### config.mk
export PLATFORM = ihp-sg13g2
export DESIGN_NAME = tap_serializer
export DESIGN_NICKNAME = d
export VERILOG_FILES = /design/src/rtl/cdcc_pkg.sv /design/src/rtl/tap_serializer.sv
export SDC_FILE = /design/constraint.sdc
export NUM_CORES = 1
export LEC_CHECK = 0
export BUFFER_PORTS_ARGS = -buffer_cell sg13g2_buf_4
export CORE_AREA = 20 20 111 158
export DETAILED_ROUTE_END_ITERATION = 12
export DIE_AREA = 0 0 131 178
export HOLD_SLACK_MARGIN = 0.08
export PLACE_DENSITY = 0.88
export SYNTH_ARGS = -nofsm -noshare
export SYNTH_HDL_FRONTEND = slang
export SYNTH_SLANG_ARGS = --single-unit
### constraint.sdc
create_clock -name clk -period 1.85 [get_ports clk]
set_input_delay 0.2775 -clock clk [delete_from_list [all_inputs] [get_ports clk]]
set_output_delay 0.2775 -clock clk [all_outputs]
set_load 0.005 [all_outputs]
### src/rtl/cdcc_pkg.sv
// Shared types and constants for the tap window serializer / shift buffer pair.
package cdcc_pkg;
    typedef enum logic {
        IDLE  = 1'b0,
        SHIFT = 1'b1
    } state_t;

    localparam int TAP_COUNT = 4;
    localparam int DEFAULT_W = 16;
endpackage

### src/rtl/tap_serializer.sv
// Parallel-in, serial-out window streamer: one four-word window in, one word per beat out, oldest first.
module tap_serializer
    import cdcc_pkg::*;
#(
    parameter int W        = DEFAULT_W,
    parameter int NUM_TAPS = TAP_COUNT
) (
    input  logic                clk,
    input  logic                rst,
    input  logic                in_valid,
    output logic                in_ready,
    input  logic signed [W-1:0] in_d0,
    input  logic signed [W-1:0] in_d1,
    input  logic signed [W-1:0] in_d2,
    input  logic signed [W-1:0] in_d3,
    output logic                out_valid,
    input  logic                out_ready,
    output logic signed [W-1:0] out_data,
    output logic [1:0]          out_idx,
    output logic                out_last
);

    if (NUM_TAPS != TAP_COUNT) begin : g_bad_num_taps
        $error("tap_serializer: NUM_TAPS must be 4");
    end

    state_t              state_q, state_d;
    logic signed [W-1:0] hold_q [0:3];
    logic signed [W-1:0] hold_d [0:3];
    logic [1:0]          idx_q, idx_d;

    logic beat_acc;
    logic last_acc;
    logic load;

    always_comb begin
        state_d   = state_q;
        idx_d     = idx_q;
        for (int i = 0; i < 4; i++) hold_d[i] = hold_q[i];

        out_valid = (state_q == SHIFT);
        out_data  = hold_q[0];
        out_idx   = idx_q;
        out_last  = out_valid && (idx_q == 2'd3);

        beat_acc  = out_valid && out_ready;
        last_acc  = beat_acc && (idx_q == 2'd3);
        // out_ready -> in_ready is combinational so a new window can land on the last beat's edge.
        in_ready  = (state_q == IDLE) || last_acc;
        load      = in_valid && in_ready;

        if (beat_acc) begin
            for (int i = 0; i < 3; i++) hold_d[i] = hold_q[i+1];
            hold_d[3] = '0;
            idx_d     = idx_q + 2'd1;
            if (last_acc) state_d = IDLE;
        end

        if (load) begin
            hold_d[0] = in_d0;
            hold_d[1] = in_d1;
            hold_d[2] = in_d2;
            hold_d[3] = in_d3;
            idx_d     = 2'd0;
            state_d   = SHIFT;
        end
    end

    always_ff @(posedge clk or posedge rst) begin
        if (rst) begin
            state_q <= IDLE;
            idx_q   <= 2'd0;
            for (int i = 0; i < 4; i++) hold_q[i] <= '0;
        end else begin
            state_q <= state_d;
            idx_q   <= idx_d;
            for (int i = 0; i < 4; i++) hold_q[i] <= hold_d[i];
        end
    end

endmodule

Word-level counts from Yosys, hierarchy flattened
Cells that the tools add are included.

operators by class
  $add $sub $neg = 1
  $mul = 0
  div/mod/pow operators = 0
  order comparisons = 0
  equality and inequality tests = 1
  shift operators = 0
  mux-type cells = 7
  bitwise gates (word level) = 1
  reduce and logical (&&, ||, !) cells = 8

operator list
  cell                                                           number
  64-bit two-way mux                                             2
  1-bit logical AND                                              4
  2-bit two-way mux                                              2
  2-bit nonzero test                                             2
  1-bit two-way mux                                              3
  2-bit by 1-bit adder with 2-bit output, second input constant  1
  2-bit equality test, second input constant                     1
  2-bit AND reduction                                            1
  1-bit logical OR                                               1
  1-bit inverter                                                 1

storage, ports and cells
  bits in registers = 67
  bits in latches = 0
  memory bits (writable) = 0
  ROM bits = 0
  bits of input ports = 68
  output and inout bits = 21
  word-level logic and storage cells = 24
  memories = 0

Longest topological paths before layout
  depth after elaboration = 6
  depth in mapped cells = 7
  gate-level depth less buffers = 3

Least setup slack after synthesis
No wires, ideal clock.

  path kind = input-to-reg
  start = input out_ready
  end = register hold_q[1] in the netlist's numbering
  setup time = 0.116 ns
  arrival = 0.884 ns
  required time = 1.734 ns
  setup slack = 0.850 ns
  stages on the path = 7
  path buffers = 4
  cells stage by stage = buf_8 -> nand4_1 -> buf_2 -> o21ai_1 -> buf_8 -> buf_8 -> a21o_1

on the way
  longest elaborated chain between the ends = 5
  elaborated cells between the ends (all ways) = 6
  those cells by class = mux (1); reduce/logical (5)

RTL lines
  element                                                   RTL line              RTL
  from (decl)                                               tap_serializer.sv:17  input logic out_ready,
  1-bit logical AND (*)                                     tap_serializer.sv:46  beat_acc = out_valid && out_ready;
  1-bit logical AND                                         tap_serializer.sv:47  last_acc = beat_acc && (idx_q == 2'd3);
  1-bit logical OR                                          tap_serializer.sv:49  in_ready = (state_q == IDLE) || last_acc;
  1-bit logical AND                                         tap_serializer.sv:50  load = in_valid && in_ready;
  64-bit two-way mux or 2-bit nonzero test (tied branches)  --
  to (decl)                                                 tap_serializer.sv:28  logic signed [W-1:0] hold_q [0:3];

Every way passes the cells marked *; elsewhere a longest branch is shown, timed or not.
A chain may end at the register's enable or synchronous reset.

Worst setup path after layout
  start = register state_q (netlist: out_valid)
  end = output out_last

on the way
  longest elaborated chain between the ends = 1

RTL lines
  element                 RTL line              RTL
  from (decl)             tap_serializer.sv:27  state_t state_q, state_d;
  from (signal assigned)  tap_serializer.sv:75  state_q <= state_d;
  1-bit logical AND       tap_serializer.sv:44  out_last = out_valid && (idx_q == 2'd3);
  to (decl)               tap_serializer.sv:20  output logic out_last

Every way passes these cells.

==> reports/metrics.csv <==
stage,metric,value,unit
run_status,outcome,"finished, violations left",
run_status,violated checks,fanout limit,
detailed_routing,routed len/inst,25.97,um
cts,Root Driver,buf_4,
power_and_ir_drop,Switching Share,0.2290,
min_path,Worst Hold Class,in -> reg,
sta,post-layout worst setup margin,0.3860,ns
power_and_ir_drop,Logic pwr share,0.232,
cts,TritonCTS clock tree,built,
synth,Synth Instances,402,
placement,DP HPWL,10710,um
synth,Synthesized Nets,470,
placement,Final GP Congestion,0.5154,
power_and_ir_drop,Pwr Density,648.6,nW/um^2
finish,P&R area growth vs syn,24.70,%
global_routing,global-route wire length before repair,21900,um
placement,placed cells,497,
detailed_routing,drt via density,6.002,
sta,max_slew headroom,0.8525,
worst_setup_path,r2r worst-path depth,6,
power_and_ir_drop,clock network power share,0.205,
synth,Mapped Area,6545,um^2
sta,clock skew,0.004119,ns
sta,final setup vio count,0,
sta,RSZ-0062 raised after global routing,false,
finish,Post-Layout Cell Count,527,
global_routing,gr usage total,0.08417,
finish,nets,584,
sta,pins over their fanout limit,1,
flow_run,max-cap violation count,0,
floorplanning,Core Rows,35,
sta,FMAX,0.6831,GHz
placement,PortBufs,88,
global_routing,vias in the first global route,3346,
power_and_ir_drop,maximum vdd drop,0.01260,V
detailed_routing,Post-DRT Antenna Nets,0,
power_and_ir_drop,Leak,308.4,nW
detailed_routing,1st-iter DRT viols,226,
worst_setup_path,CP startpoint kind,register,
floorplanning,Die Y,178,um
cts,"Reg clk slew, reported paths",0.03,ns
worst_setup_path,critical path arrival,1.19,ns
synth,register area share after synthesis,0.5015,
worst_setup_path,Worst setup EP type,primary output,
global_routing,initial antenna violation count,0,
detailed_routing,post-route DRC violation count,0,
cts,clk buf depth,2,
detailed_routing,DRT Metal2 WL,7836,um
sta,final hold slack,0.1233,ns
cts,hold-fix buffers at CTS,0,
detailed_routing,Total Wirelength,13690,um
worst_setup_path,reg2reg setup slack,0.39,ns
power_and_ir_drop,P_int,4.081,mW
detailed_routing,Metal4 wire len,582,um
sta,setup TNS,0,ns
sta,crit share post-route,0.7914,
floorplanning,Initial Util,0.5453,
floorplanning,Core Area,12000,um^2
synth,Netlist cell types,18,
finish,n_diodes,0,
global_routing,pin count of the biggest net entering global routing,17,
floorplanning,tap cells,0,
synth,Syn. warnings,1,
power_and_ir_drop,sequential power share,0.563,
floorplanning,io pins,89,
placement,dpl ws,0.4530,ns
synth,#FFs+latches synth,67,
detailed_routing,drt pass-1 iters,4,
detailed_routing,vias after detailed routing,3163,
finish,share of cells above drive strength 1,0.2049,
sta,final hold violation count,0,
min_path,Min-Delay Path Depth,3,
detailed_routing,Metal3 routed WL,5262,um
sta,Worst-Margin Slew,0.3700,ns
sta,final max-slew violation count,0,
sta,final worst path period need,1.464,ns
floorplanning,die width,131,um
worst_setup_path,crit path max fanout,8,
cts,CTS resizes,0,
cts,TritonCTS Buffers,17,
cts,"Clk Latency, worst-skew pair",0.33,ns
floorplanning,Die Footprint,23320,um^2
synth,"Avg Cell Area, Syn",16.28,um^2
worst_setup_path,kind of critical path,reg -> out,
cts,setup bufs post-CTS,0,
worst_setup_path,WP data required,1.57,ns
power_and_ir_drop,NetSw,1.212,mW
detailed_routing,highest metal used,Metal5,
cts,CTS Sinks,67,
cts,# H-tree levels,4,
global_routing,total grt overflow,0,
-- critical path: stages, from the launching register on --
cell and delay [ns]:
dfrbpq_1 0.25, buf_1 0.18, buf_1 0.18, and3_1 0.15, buf_4 0.09
-- cell usage after synthesis --
cell,count,area share
nand2_1,3,0.0033
buf_4,2,0.0044
nand3_1,3,0.0042
and2_1,2,0.0028
buf_1,26,0.029
buf_8,9,0.032
mux2_1,23,0.064
a21o_1,16,0.031
a221oi_1,48,0.11
nand4_1,1,0.0017
inv_1,77,0.064
o21ai_1,24,0.033
and3_1,1,0.0019
dfrbpq_1,67,0.50
nand2b_1,22,0.030
buf_2,10,0.014
nor2_1,66,0.073
a21oi_1,2,0.0028
-- path summary, 6_finish.rpt --
path                                  from          to
worst max register to register   out_valid  hold_q[24]
worst max-delay path             out_valid    out_last
max in group asynchronous              rst  hold_q[32]
worst min-delay path              in_d2[4]  hold_q[20]
worst min register to register  hold_q[11]  hold_q[27]
min in group asynchronous              rst  hold_q[25]
-- stage by stage --
step	power (mW)	utilization	area, um^2
2_1_floorplan	3.743	-	6545
3_3_place_gp	4.128	0.6414	7699
3_5_place_dp	4.212	0.6414	7699
4_1_cts	5.322	0.6800	8161
5_1_grt	5.559	0.6800	8161
6_report	5.293	0.6800	8161
-- layout make-up --
class	instances	area, um^2
clock buffers	17	391.9
clock inverters	13	70.76
fillers	540	3841
inverters	77	419.1
multi-input cells	211	2322
flip-flops and latches	67	3282
repair buffers	142	1675
-- power by group through the flow --
| stage | clock network (mW) | registers, mW | logic [mW] |
|---|---|---|---|
| detailed placement | 0 | 3.00 | 1.21 |
| global route | 1.17 | 3.03 | 1.36 |
| finish | 1.09 | 2.98 | 1.23 |
| CTS | 1.10 | 2.99 | 1.23 |
| floorplan | 0 | 2.92 | 0.827 |
| global placement | 0 | 2.98 | 1.15 |
-- kinds of logic (layout without fill, tap and decap cells) --
kind of cell / after synthesis / in the layout / synth area share
AND/OR/NAND/NOR: 98 / 98 / 0.1175
multiplexers: 23 / 23 / 0.06376
flip-flops: 67 / 67 / 0.5015
buffers and inverters: 124 / 249 / 0.1436
AO/OA/AOI/OAI: 90 / 90 / 0.1736
-- routing by layer --
layer	vias up	GRT usage
Metal3	126	0.1123
Metal1	1615	-
Metal4	2	0.0008214
Metal5	-	0
Metal2	1420	0.2423
-- layout by cell type (no fill, tap or decap), types with 3 or more instances in the layout --
cell      netlist  layout
o21ai_1        24      24
buf_2          10       3
buf_4           2      89
dfrbpq_1       67      67
nand2b_1       22      22
nand2_1         3       3
mux2_1         23      23
a21o_1         16      16
nor2_1         66      66
buf_1          26      51
nand3_1         3       3
a221oi_1       48      48
buf_8           9      16
inv_1          77      90
-- state kept, by name, summed over array words and instances, names as in the netlist --
signal / flops
out_data: 16
out_valid: 1
out_idx: 2
hold_q: 48
(Power assumes the default switching activity.)
